<file path="config.mk">
export PLATFORM = ihp-sg13g2
export DESIGN_NAME = pu_fifo_reader
export DESIGN_NICKNAME = d
export VERILOG_FILES = /design/src/rtl/pu_fifo_pkg.sv /design/src/rtl/pu_fifo_rd_buf.sv /design/src/rtl/pu_fifo_reader.sv
export SDC_FILE = /design/constraint.sdc
export NUM_CORES = 1
export LEC_CHECK = 0
export BUFFER_PORTS_ARGS = -buffer_cell sg13g2_buf_2
export CORE_UTILIZATION = 56
export DETAILED_ROUTE_END_ITERATION = 8
export PLACE_DENSITY = 0.81
export SETUP_SLACK_MARGIN = 0.4
export SYNTH_ARGS = -nofsm -noshare
export SYNTH_HDL_FRONTEND = slang
export SYNTH_SLANG_ARGS = --single-unit
</file>
<file path="constraint.sdc">
create_clock -name clk -period 1.44 [get_ports clk]
set_input_delay 0.288 -clock clk [delete_from_list [all_inputs] [get_ports clk]]
set_output_delay 0.288 -clock clk [all_outputs]
set_load 0.05 [all_outputs]
</file>
<file path="src/rtl/pu_fifo_pkg.sv">
// Shared defaults and helper types for the pu_fifo read side.
package pu_fifo_pkg;

    localparam int DATA_WIDTH_DEF = 32;
    localparam int ATTR_WIDTH_DEF = 4;
    localparam int FIFO_SIZE_DEF  = 3;

    // Skid buffer geometry: four entries, 2-bit pointers, 3-bit count (0..4).
    localparam int RD_BUF_DEPTH = 4;
    localparam int RD_PTR_W     = $clog2(RD_BUF_DEPTH);
    localparam int RD_CNT_W     = $clog2(RD_BUF_DEPTH + 1);

    // Width needed to hold an occupancy of 0..depth.
    function automatic int level_width(input int depth);
        return $clog2(depth + 1);
    endfunction

    localparam int LEVEL_W_DEF = level_width(FIFO_SIZE_DEF);

    // Per-cycle events seen by the occupancy mirror, encoded as {write, pop}.
    typedef enum logic [1:0] {
        LVL_IDLE = 2'b00,
        LVL_POP  = 2'b01,
        LVL_WR   = 2'b10,
        LVL_BOTH = 2'b11
    } lvl_evt_e;

endpackage

</file>
<file path="src/rtl/pu_fifo_rd_buf.sv">
// Four-entry circular skid buffer: captures popped pu_fifo words at the tail
// and presents the head on a valid/ready handshake.
module pu_fifo_rd_buf
    import pu_fifo_pkg::*;
#(
    parameter int DATA_WIDTH = DATA_WIDTH_DEF,
    parameter int ATTR_WIDTH = ATTR_WIDTH_DEF
) (
    input  logic                  clk,
    input  logic                  rst,
    input  logic                  i_cap,
    input  logic [DATA_WIDTH-1:0] i_data,
    input  logic [ATTR_WIDTH-1:0] i_attr,
    output logic [DATA_WIDTH-1:0] o_data,
    output logic [ATTR_WIDTH-1:0] o_attr,
    output logic                  o_valid,
    input  logic                  i_ready,
    output logic [RD_CNT_W-1:0]   o_cnt
);

    typedef struct packed {
        logic [DATA_WIDTH-1:0] data;
        logic [ATTR_WIDTH-1:0] attr;
    } entry_t;

    entry_t              r_mem [RD_BUF_DEPTH];
    logic [RD_PTR_W-1:0] r_wr_ptr;
    logic [RD_PTR_W-1:0] r_rd_ptr;
    logic [RD_CNT_W-1:0] r_cnt;
    logic                w_deq;
    entry_t              w_head;

    assign o_valid = (r_cnt != '0);
    assign o_cnt   = r_cnt;
    assign w_deq   = o_valid && i_ready;

    // Head is forced to zero while empty so stale storage never leaks out.
    assign w_head = o_valid ? r_mem[r_rd_ptr] : '0;
    assign o_data = w_head.data;
    assign o_attr = w_head.attr;

    // Tail write of the captured word.
    // NOTE: the storage array has no reset; the head gating above hides its contents until written.
    always_ff @(posedge clk) begin
        if (i_cap) begin
            r_mem[r_wr_ptr] <= '{data: i_data, attr: i_attr};
        end
    end

    // Pointers wrap 3->0 naturally; count tracks capture minus dequeue.
    // NOTE: non-blocking assignments so every register here sees pre-edge values of the others.
    always_ff @(posedge clk or posedge rst) begin
        if (rst) begin
            r_wr_ptr <= '0;
            r_rd_ptr <= '0;
            r_cnt    <= '0;
        end else begin
            if (i_cap) begin
                r_wr_ptr <= r_wr_ptr + RD_PTR_W'(1);
            end
            if (w_deq) begin
                r_rd_ptr <= r_rd_ptr + RD_PTR_W'(1);
            end
            case ({i_cap, w_deq})
                2'b10:   r_cnt <= r_cnt + RD_CNT_W'(1);
                2'b01:   r_cnt <= r_cnt - RD_CNT_W'(1);
                default: r_cnt <= r_cnt;
            endcase
        end
    end

endmodule

</file>
<file path="src/rtl/pu_fifo_reader.sv">
// Read-side companion to pu_fifo: mirrors its occupancy from the writer's
// strobe, issues pops only when a word is present and the skid buffer has
// room, and hands words downstream on valid/ready.
module pu_fifo_reader
    import pu_fifo_pkg::*;
#(
    parameter int DATA_WIDTH = DATA_WIDTH_DEF,
    parameter int ATTR_WIDTH = ATTR_WIDTH_DEF,
    parameter int FIFO_SIZE  = FIFO_SIZE_DEF
) (
    input  logic                              clk,
    input  logic                              rst,
    input  logic                              wr_mon,
    output logic                              signal_oe,
    input  logic [DATA_WIDTH-1:0]             fifo_data,
    input  logic [ATTR_WIDTH-1:0]             fifo_attr,
    output logic [DATA_WIDTH-1:0]             out_data,
    output logic [ATTR_WIDTH-1:0]             out_attr,
    output logic                              out_valid,
    input  logic                              out_ready,
    output logic [level_width(FIFO_SIZE)-1:0] level,
    output logic                              overflow
);

    localparam int                 LEVEL_W    = level_width(FIFO_SIZE);
    localparam logic [LEVEL_W-1:0] FULL_LEVEL = LEVEL_W'(FIFO_SIZE);
    localparam int                 PEND_W     = RD_CNT_W + 1;

    logic [LEVEL_W-1:0]  r_level;
    logic                r_oe;
    logic                r_cap_q;
    logic                r_overflow;
    logic [LEVEL_W-1:0]  w_level_next;
    logic                w_overflow_set;
    logic                w_oe_next;
    logic [PEND_W-1:0]   w_pending;
    logic [RD_CNT_W-1:0] w_buf_cnt;
    lvl_evt_e            w_evt;

    assign w_evt = lvl_evt_e'({wr_mon, r_oe});

    // Next occupancy, overflow detection and the registered pop decision.
    // The decision uses the post-edge occupancy (old level plus this cycle's
    // write minus the pop in flight), so a pop issues the cycle right after a
    // write. Buffer credit counts stored words, the capture in flight and the
    // pop in flight; a dequeue happening now is not credited back.
    // NOTE: every always_comb output gets a default first so no path can infer a latch.
    always_comb begin
        w_level_next   = r_level;
        w_overflow_set = 1'b0;
        case (w_evt)
            LVL_WR: begin
                if (r_level == FULL_LEVEL) begin
                    w_overflow_set = 1'b1;
                end else begin
                    w_level_next = r_level + LEVEL_W'(1);
                end
            end
            LVL_POP: w_level_next = r_level - LEVEL_W'(1);
            default: w_level_next = r_level;
        endcase
        w_pending = PEND_W'(w_buf_cnt) + PEND_W'(r_oe) + PEND_W'(r_cap_q);
        w_oe_next = (w_level_next != '0) && (w_pending < PEND_W'(RD_BUF_DEPTH));
    end

    // Occupancy mirror, pop strobe, capture-in-flight flag and sticky overflow.
    always_ff @(posedge clk or posedge rst) begin
        if (rst) begin
            r_level    <= '0;
            r_oe       <= 1'b0;
            r_cap_q    <= 1'b0;
            r_overflow <= 1'b0;
        end else begin
            r_level <= w_level_next;
            r_oe    <= w_oe_next;
            r_cap_q <= r_oe;
            if (w_overflow_set) begin
                r_overflow <= 1'b1;
            end
        end
    end

    pu_fifo_rd_buf #(
        .DATA_WIDTH (DATA_WIDTH),
        .ATTR_WIDTH (ATTR_WIDTH)
    ) u_rd_buf (
        .clk     (clk),
        .rst     (rst),
        .i_cap   (r_cap_q),
        .i_data  (fifo_data),
        .i_attr  (fifo_attr),
        .o_data  (out_data),
        .o_attr  (out_attr),
        .o_valid (out_valid),
        .i_ready (out_ready),
        .o_cnt   (w_buf_cnt)
    );

    assign signal_oe = r_oe;
    assign level     = r_level;
    assign overflow  = r_overflow;

endmodule

</file>
==> qor.log, run 1 <==
INFO  worst_setup_path dominant_delay_contributor_by_cell_family_on_the_critical_path=buffers and inverters
INFO  sta            finalWorstSetupSlack=-0.07985ns
INFO  floorplan      start_util=57.49%
INFO  min_path       worst_hold_path_type=in2reg
INFO  cells_and_area layout-drive-gt1-share=31.43%
INFO  drt            routed_via_density=5.761
INFO  cells_and_area diodes=0
INFO  floorplan      io_pins=81
INFO  cells_and_area final_cell_mix=dfrbpq_1 (146), tiehi (144), mux2_1 (139)
INFO  drt            routedLengthmetal2=13.62mm
INFO  grt            overflow=0
INFO  sta            timing.final.crit_share=105.5%
INFO  floorplan      design.core.area=0.02330mm^2
INFO  placed_design  gp_congestion=0.4926
INFO  grt            grt_pass1_wl=36.39mm
INFO  sta            rsz0062_at_grt=yes
INFO  grt            grt_start_max_net_pins=17
INFO  yosys          synth_top_flop_cell=dfrbpq_1
INFO  cts            postCtsHoldBufs=0
INFO  drt            post_drt_wl_per_cell=30.88um
INFO  cts            tritoncts_num_sinks=156
INFO  yosys          synth.top_cells.by_area=dfrbpq_1 (57%), mux2_1 (19%), mux4_1 (10%)
INFO  sta            worstMarginPinSlew=0.2373ns
INFO  cts            worstSkewPairLatency=0.37ns
INFO  floorplan      die_area=0.03597mm^2
INFO  cells_and_area flow.area_growth_from_synthesis=32.28%
INFO  yosys          synth_top_area_share=57.06%
INFO  placed_design  detailedPlace.worstSlack=0.1307ns
INFO  outcome        run_status=finished, violations left
INFO  yosys          ys_types=32
INFO  drt            route.metal3.wl=9.849mm
INFO  sta            drv_fanout=1
INFO  run            drv_cap=0
INFO  floorplan      die_width=189.7um
INFO  drt            route.antenna.remaining_nets=0
INFO  worst_setup_path critical_path.max_fanout=8
INFO  min_path       whs_path_depth=2
INFO  drt            route.final.wire_length=23.77mm
INFO  worst_setup_path r2r_slack=0.43ns
INFO  worst_setup_path cp_slowest_cell=mux4_1
INFO  worst_setup_path critical_path.startpoint_type=flip-flop
INFO  worst_setup_path worstPathCellList=buf_16 -> buf_16 -> mux4_1 -> nor2b_2 -> buf_8
INFO  floorplan      tap_cells=0
INFO  worst_setup_path max_stage_delay=0.22ns
INFO  sta            slew_violations=0
INFO  yosys          synth.largest_area_cell=dfrbpq_1
INFO  drt            route.detailed.drc=0
INFO  worst_setup_path worstSetupStartpoint=u_rd_buf.r_rd_ptr[0]
INFO  yosys          synth_warnings=1
INFO  grt            first_global_vias=4,987
INFO  yosys          syn_inst=455
INFO  sta            finalWorstPathRequiredPeriod=1.520ns
INFO  sta            hold_violations=0
INFO  drt            first_iter_violations=229
INFO  worst_setup_path worst-setup-path-type=reg2out
INFO  drt            drt-pass1-iter-count=5
INFO  yosys          postSynthAreaPerCell=29.44um^2
INFO  cells_and_area non_filler_instance_count_after_layout=770
INFO  drt            total_number_of_vias=4,436
INFO  worst_setup_path crit_path_end_kind=output pin
INFO  sta            finalSetupViolations=35
INFO  worst_setup_path critical_path_arrival=1.23ns
INFO  yosys          sequential_fraction_of_the_synthesis_area=57.06%
INFO  cts            tritoncts=built
INFO  drt            highest-signal-layer=Metal4
INFO  cts            root_buffer=buf_8
INFO  cts            cts-htree-levels=5
INFO  placed_design  numPortBuffers=80
INFO  drt            dr_wl_metal4=300um
INFO  worst_setup_path cp-endpoint=out_data[24]
INFO  cts            cts.path.max_buffers=3
INFO  placed_design  placed_cells_incl_taps=692
INFO  sta            fmax=0.6580GHz
INFO  floorplan      rows=40
INFO  cts            clk_transition_reported_paths=0.03ns
INFO  outcome        violations=max-fanout violations, negative setup slack
INFO  sta            fin_skew=0.007824ns
INFO  grt            initial_antenna_violation_count=0
INFO  worst_setup_path timing.critical_path.depth=5
INFO  cells_and_area layout.cells.most_common=dfrbpq_1
INFO  worst_setup_path crit_buf_inv=3
INFO  yosys          synth.cell_area=0.01339mm^2
INFO  sta            timing.max_slew.rel_slack=90.53%
INFO  yosys          ys_ff_latch=156
INFO  grt            globalRouteTotalUtil=8.973%
INFO  worst_setup_path worst_r2r_endpoint=u_rd_buf.r_mem[2][4]
INFO  cells_and_area finalNetCount=808
INFO  worst_setup_path worst_path_most_repeated_cell=buf_16
INFO  floorplan      die_h=189.7um
INFO  cts            tritoncts.num_buffers=49
INFO  worst_setup_path crit-reg2reg-launch=r_cap_q
INFO  worst_setup_path rr_worst_depth=5
INFO  placed_design  post-dp-hpwl=16.46mm
INFO  worst_setup_path timing.critical_path.required=1.15ns
[logic make-up (layout without fill, tap and decap cells)]
| logic type | Yosys count | in the layout | share of synthesized area [%] |
|---|---|---|---|
| multiplexers | 181 | 181 | 29.96 |
| flip-flops | 156 | 156 | 57.06 |
| AND/OR/NAND/NOR | 63 | 63 | 4.403 |
| buffers and inverters | 38 | 210 | 7.098 |
| AO/OA/AOI/OAI | 10 | 10 | 0.7721 |
| XOR/XNOR | 6 | 6 | 0.6502 |
| other | 1 | 144 | 0.05419 |
[sequential cells by signal, summed over array words and instances (netlist names)]
signal             flops
signal_oe              1
u_rd_buf.r_wr_ptr      2
u_rd_buf.r_rd_ptr      2
u_rd_buf.r_mem       144
overflow               1
level                  2
r_cap_q                1
u_rd_buf.o_cnt         3
[cells in the mapped netlist, types with 2 or more instances]
library cell	count
dfrbpq_1	156
a21o_1	2
nand2_1	5
nor2b_1	40
mux2_1	139
o21ai_1	4
nor3_1	3
inv_1	3
nand3_1	5
xnor2_1	4
buf_2	3
mux2_2	6
buf_4	7
nor3_2	2
buf_16	12
a21oi_1	3
buf_8	10
mux4_1	36
xor2_1	2
[per-layer routing]
metal	up-vias	global-route usage, %
Metal4	0	0.1118
Metal2	2073	23.31
Metal3	50	13.57
Metal1	2313	-
Metal5	-	0
[stage by stage]
step	setup TNS (ns)	utilization, %	hold slack (ns)	instance area, um^2
final	-0.8375	76.05	0.1122	17720
after global routing	-3.014	76.05	0.09712	17720
after CTS	-1.794	75.12	0.09007	17500
after detailed placement	0	63.64	0.2479	14830
after global placement	0	63.64	0.2405	14830
after floorplan	0	-	0.2922	14530
[cell type report]
cell class                 count  area [um^2]
clock buffer                  49         1504
tie                          144         1045
clock inverter                 4        21.77
inverter                       5        41.73
sequential                   156         7660
multi-input combinational    260         4928
timing repair buffer         152         2517
fill                         827         5579
[worst min-delay path by stage]
stage | from | end | slack (ns)
2_1_floorplan | u_rd_buf.o_cnt[2] | signal_oe | 0.29
3_3_place_gp | signal_oe | r_cap_q | 0.24
3_5_place_dp | signal_oe | r_cap_q | 0.25
4_1_cts | wr_mon | level[0] | 0.09
5_1_grt | wr_mon | level[0] | 0.1
6_report | wr_mon | level[0] | 0.11
[repair_timing]
item / 4_1_cts / 5_1_grt
resized for setup: 124 / 37
endpoints found under the setup margin: 157 / 138
pin swaps: 4 / 6
setup buffers: 22 / 3
cloned: 0 / 0
[worst register-to-register path, stage by stage (launching register included)]
cell	delay, ns
dfrbpq_2	0.23
nand3b_1	0.16
buf_1	0.11
buf_4	0.11
buf_2	0.12
mux2_2	0.15
Power of run 1 is not shown: default switching activity piles up to over one toggle a cycle in this logic, so the estimate is an artifact.
==> run 2: changes to the inputs <==
Settings changed: BUFFER_PORTS_ARGS -buffer_cell sg13g2_buf_2 to unset, DONT_BUFFER_PORTS set to 1, PLACE_DENSITY 0.81 to 0.8.
Clock period 1.44 ns to 1.3 ns, I/O delays scaled along.
==> run 2 against run 1 <==
  * The run still ends with max-fanout violations, negative setup slack unresolved
  * Worst hold slack got worse by 0.092 ns
  * Die area unchanged
  * Global-route usage rose by 0.23 points
  * Non-clock buffer count up 8
  * Highest routed layer unchanged
==> qor.log, run 2 (synthesis results as in run 1) <==
INFO  floorplan      io_pins=81
INFO  worst_setup_path critical_path_arrival=1.22ns
INFO  outcome        run_status=finished, violations left
INFO  grt            grt_start_max_net_pins=17
INFO  placed_design  numPortBuffers=0
INFO  drt            drt-pass1-iter-count=4
INFO  floorplan      start_util=57.49%
INFO  cells_and_area flow.area_growth_from_synthesis=38.62%
INFO  floorplan      die_width=189.7um
INFO  grt            globalRouteTotalUtil=9.203%
INFO  drt            post_drt_wl_per_cell=32.03um
INFO  cells_and_area number_of_flip_flops_under_the_largest_register_name=144
INFO  sta            slew_violations=0
INFO  cells_and_area design_area=0.01857mm^2
INFO  drt            route.detailed.drc=0
INFO  worst_setup_path critical_path.startpoint_type=flip-flop
INFO  worst_setup_path critical_path.max_fanout=7
INFO  sta            finalSetupViolations=36
INFO  sta            fmax=0.6734GHz
INFO  grt            overflow=0
INFO  worst_setup_path timing.critical_path.required=1.04ns
INFO  sta            timing.max_slew.rel_slack=90.71%
INFO  worst_setup_path worst-setup-path-type=reg2out
INFO  floorplan      tap_cells=0
INFO  floorplan      rows=40
INFO  min_path       worst_hold_path_type=in2reg
INFO  drt            total_number_of_vias=4,569
INFO  cells_and_area finalNetCount=816
INFO  floorplan      die_area=0.03597mm^2
INFO  drt            routed_via_density=5.865
INFO  cells_and_area non_filler_instance_count_after_layout=779
INFO  sta            fin_skew=0.008222ns
INFO  sta            finalWorstSetupSlack=-0.1850ns
INFO  grt            grt_pass1_wl=37.25mm
INFO  worst_setup_path crit_path_end_kind=output pin
INFO  cts            cts.path.max_buffers=3
INFO  cts            tritoncts.num_buffers=49
INFO  sta            drv_fanout=1
INFO  placed_design  placed_cells_incl_taps=650
INFO  cells_and_area max_flop_register=u_rd_buf.r_mem
INFO  cts            clk_transition_reported_paths=0.03ns
INFO  outcome        violations=max-fanout violations, negative setup slack
INFO  grt            initial_antenna_violation_count=0
INFO  cells_and_area final_core_utilization=79.70%
INFO  cts            tritoncts=built
INFO  grt            first_global_vias=4,963
INFO  cts            worstSkewPairLatency=0.37ns
INFO  sta            rsz0062_at_grt=yes
INFO  sta            hold_violations=0
INFO  placed_design  placed_cell_area=0.01518mm^2
INFO  cells_and_area diodes=0
INFO  floorplan      die_h=189.7um
INFO  floorplan      design.core.area=0.02330mm^2
INFO  placed_design  gp_congestion=0.4851
INFO  drt            first_iter_violations=207
INFO  cells_and_area final_cell_mix=dfrbpq_1 (145), tiehi (144), mux2_1 (139)
INFO  sta            worst_hold_slack=0.02066ns
INFO  drt            route.final.wire_length=24.95mm
INFO  drt            route.antenna.remaining_nets=0
INFO  cts            root_buffer=buf_8
INFO  sta            finalWorstPathRequiredPeriod=1.485ns
INFO  cells_and_area layout.cells.most_common=dfrbpq_1
INFO  sta            worstMarginPinSlew=0.2330ns
INFO  cts            tritoncts_num_sinks=156
INFO  sta            timing.final.crit_share=114.2%
INFO  run            drv_cap=0
INFO  placed_design  post-dp-hpwl=16.35mm
INFO  cts            cts-htree-levels=5
INFO  cells_and_area layout-drive-gt1-share=27.34%
-- run 2: repair_timing --
action / 4_1_cts / 5_1_grt
hold buffers: 12 / 24
setup buffers: 31 / 8
resized for setup: 85 / 23
pin swaps: 10 / 10
endpoints found under the hold margin: 16 / 35
endpoints found under the setup margin: 162 / 184
-- run 2: per-layer routing --
| layer | up-vias | wire length, um | track usage, % |
|---|---|---|---|
| Metal1 | 2324 | - | - |
| Metal2 | 2191 | 14780 | 25.11 |
| Metal3 | 54 | 9914 | 13.08 |
| Metal4 | 0 | 257 | 0 |
| Metal5 | - | 0 | 0 |
-- run 2: per-stage QoR --
step / setup TNS [ns] / setup slack, ns
4_1_cts: -6.259 / -0.2020
3_3_place_gp: 0 / 0.1389
3_5_place_dp: 0 / 0.1224
2_1_floorplan: 0 / 0.2160
6_report: -5.755 / -0.1850
5_1_grt: -8.165 / -0.2500
-- run 2: critical path: stages (launching register included) --
cell and delay [ns]:
dfrbpq_2 0.22, buf_16 0.11, buf_16 0.08, mux4_1 0.20, nor2b_2 0.14, buf_8 0.11
-- run 2: final timing paths --
check | end | cells past startpoint | from | slack, ns
setup / recovery | out_data[24] | 5 | u_rd_buf.r_rd_ptr[0] | -0.18
hold / removal | u_rd_buf.r_mem[1][10] | 1 | fifo_data[6] | 0.02
setup reg to reg | u_rd_buf.r_mem[2][28] | 5 | u_rd_buf.r_wr_ptr[1] | 0.27
hold reg to reg | u_rd_buf.r_mem[3][25] | 1 | u_rd_buf.r_mem[3][25] | 0.32
max in group asynchronous | u_rd_buf.r_rd_ptr[0] | 2 | rst | 0.87
min in group asynchronous | overflow | 1 | rst | 0.12
-- run 2: area by class of cell --
cell class / count / area [um^2]
tie cells: 144 / 1045
clock inverters: 4 / 21.77
clock buffers: 50 / 1511
repair buffers: 160 / 3335
multi-input cells: 260 / 4946
fillers: 711 / 4730
flip-flops and latches: 156 / 7662
inverters: 5 / 45.36
Power of run 2 is left out for the same reason.
==> run 3: changes to the inputs <==
Settings changed: RECOVER_POWER set to 50.
==> run 3 against run 2 <==
  * The flow still finishes with violations (max-fanout violations, negative setup slack)
  * Register-to-register slack got worse by 0.19 ns
  * Worst setup slack better by 0.0019 ns
  * Design area decreased by 2.0%
  * Clock skew about the same
  * Flip-flop and latch count unchanged
  * Highest routed layer unchanged
==> qor.log, run 3 (synthesis results as in run 1) <==
INFO  cells_and_area finalNetCount=816
INFO  sta            rsz0062_at_grt=yes
INFO  cells_and_area layout.cells.most_common=dfrbpq_1
INFO  sta            fin_skew=0.008454ns
INFO  run            drv_cap=0
INFO  drt            highest-signal-layer=Metal4
INFO  sta            finalWorstSetupSlack=-0.1831ns
INFO  placed_design  numPortBuffers=0
INFO  drt            first_iter_violations=206
INFO  cells_and_area total_of_fill_cells_in_the_finished_design=753
INFO  sta            timing.max_slew.rel_slack=87.49%
INFO  floorplan      io_pins=81
INFO  worst_setup_path worst-setup-path-type=reg2out
INFO  cells_and_area number_of_flip_flops_under_the_largest_register_name=144
INFO  grt            overflow=0
INFO  sta            fmax=0.6743GHz
INFO  placed_design  gp_congestion=0.4851
INFO  placed_design  placed_cells_incl_taps=650
INFO  sta            slew_violations=0
INFO  cts            root_buffer=buf_8
INFO  sta            worstMarginPinSlew=0.3137ns
INFO  floorplan      start_util=57.49%
INFO  cells_and_area register_area=0.007653mm^2
INFO  drt            routedLengthmetal2=14.80mm
INFO  floorplan      die_h=189.7um
INFO  sta            drv_fanout=1
INFO  drt            route.metal3.wl=9.937mm
INFO  outcome        run_status=finished, violations left
INFO  cts            tritoncts.num_buffers=49
INFO  grt            first_global_vias=4,963
INFO  sta            hold_violations=0
INFO  worst_setup_path critical_path_arrival=1.22ns
INFO  grt            globalRouteTotalUtil=9.203%
INFO  placed_design  post-dp-hpwl=16.35mm
INFO  grt            grt_pass1_wl=37.25mm
INFO  cts            tritoncts_num_sinks=156
INFO  sta            finalSetupViolations=36
INFO  worst_setup_path crit_path_end_kind=output pin
INFO  drt            drt-pass1-iter-count=4
INFO  drt            routed_via_density=5.858
INFO  cells_and_area multiInputGateArea=0.004921mm^2
INFO  drt            post_drt_wl_per_cell=32.03um
INFO  grt            grt_start_max_net_pins=17
INFO  floorplan      die_width=189.7um
INFO  min_path       worst_hold_path_type=in2reg
INFO  cells_and_area non_filler_instance_count_after_layout=779
INFO  grt            initial_antenna_violation_count=0
INFO  drt            route.detailed.drc=0
INFO  worst_setup_path critical_path.max_fanout=7
INFO  cells_and_area diodes=0
INFO  drt            route.final.wire_length=24.95mm
INFO  outcome        violations=max-fanout violations, negative setup slack
INFO  cts            clk_transition_reported_paths=0.03ns
INFO  cts            tritoncts=built
INFO  cells_and_area max_flop_register=u_rd_buf.r_mem
INFO  cells_and_area final_cell_mix=dfrbpq_1 (150), tiehi (144), mux2_1 (139)
INFO  cells_and_area flow.area_growth_from_synthesis=35.83%
INFO  cts            worstSkewPairLatency=0.37ns
INFO  sta            timing.final.crit_share=114.1%
INFO  drt            route.antenna.remaining_nets=0
INFO  cts            cts.path.max_buffers=3
INFO  worst_setup_path critical_path.startpoint_type=flip-flop
INFO  floorplan      tap_cells=0
INFO  worst_setup_path timing.critical_path.required=1.04ns
INFO  floorplan      rows=40
INFO  sta            finalWorstPathRequiredPeriod=1.483ns
INFO  cells_and_area layout-drive-gt1-share=24.01%
INFO  drt            dr_wl_metal4=213um
INFO  floorplan      design.core.area=0.02330mm^2
INFO  floorplan      die_area=0.03597mm^2
INFO  cts            cts-htree-levels=5
INFO  drt            total_number_of_vias=4,563
## run 3: cell count changes in the layout (fill, tap and decap cells not counted), moves of 4 or more
| cell | before | now |
|---|---|---|
| buf_1 | 25 | 40 |
| buf_16 | 36 | 30 |
| buf_4 | 10 | 6 |
| buf_8 | 94 | 89 |
| dfrbpq_1 | 145 | 150 |
| dfrbpq_2 | 11 | 6 |
## run 3: final timing paths
| check | start | endpoint | slack [ns] | depth (start not counted) |
|---|---|---|---|---|
| setup / recovery | u_rd_buf.r_rd_ptr[0] | out_data[24] | -0.18 | 5 |
| hold / removal | fifo_data[6] | u_rd_buf.r_mem[1][10] | 0.02 | 1 |
| setup reg to reg | r_cap_q | u_rd_buf.r_mem[1][15] | 0.08 | 5 |
| hold reg to reg | u_rd_buf.r_mem[3][25] | u_rd_buf.r_mem[3][25] | 0.32 | 1 |
| max in group asynchronous | rst | u_rd_buf.r_rd_ptr[0] | 0.88 | 2 |
| min in group asynchronous | rst | overflow | 0.12 | 1 |
## run 3: critical path: stages (launching register included)
cell	delay, ns
dfrbpq_2	0.22
buf_16	0.11
buf_16	0.08
mux4_1	0.20
nor2b_2	0.14
buf_8	0.11
## run 3: layer usage
metal | track usage [%] | vias to the layer above
Metal5 | 0 | -
Metal4 | 0 | 0
Metal3 | 13.08 | 45
Metal2 | 25.11 | 2195
Metal1 | - | 2323
## run 3: through the flow
step	instance area [um^2]	setup TNS (ns)	worst slack, ns	utilization, %	hold WS, ns
2_1_floorplan	14580	0	0.2160	-	0.2923
3_3_place_gp	15180	0	0.1389	65.15	0.3083
3_5_place_dp	15180	0	0.1224	65.15	0.3107
4_1_cts	17850	-6.259	-0.2020	76.61	0.0005579
5_1_grt	18190	-8.214	-0.2500	78.09	-0.002685
6_report	18190	-5.687	-0.1831	78.09	0.01965
## run 3: what timing repair did
| action | CTS | global route |
|---|---|---|
| resized for setup | 85 | 23 |
| endpoints found under the hold margin | 16 | 35 |
| pin swaps | 10 | 10 |
| setup buffers | 31 | 8 |
| setup endpoints to repair | 162 | 184 |
| hold buffers | 12 | 24 |
## run 3: area by class of cell
cell class              instances  share of cell area (%)
repair buffers                160                   16.47
flip-flops and latches        156                   42.07
clock inverters                 4                  0.1197
inverters                       5                  0.2493
tie cells                     144                   5.744
multi-input cells             260                   27.05
clock buffers                  50                   8.308
Power of run 3 is left out for the same reason.
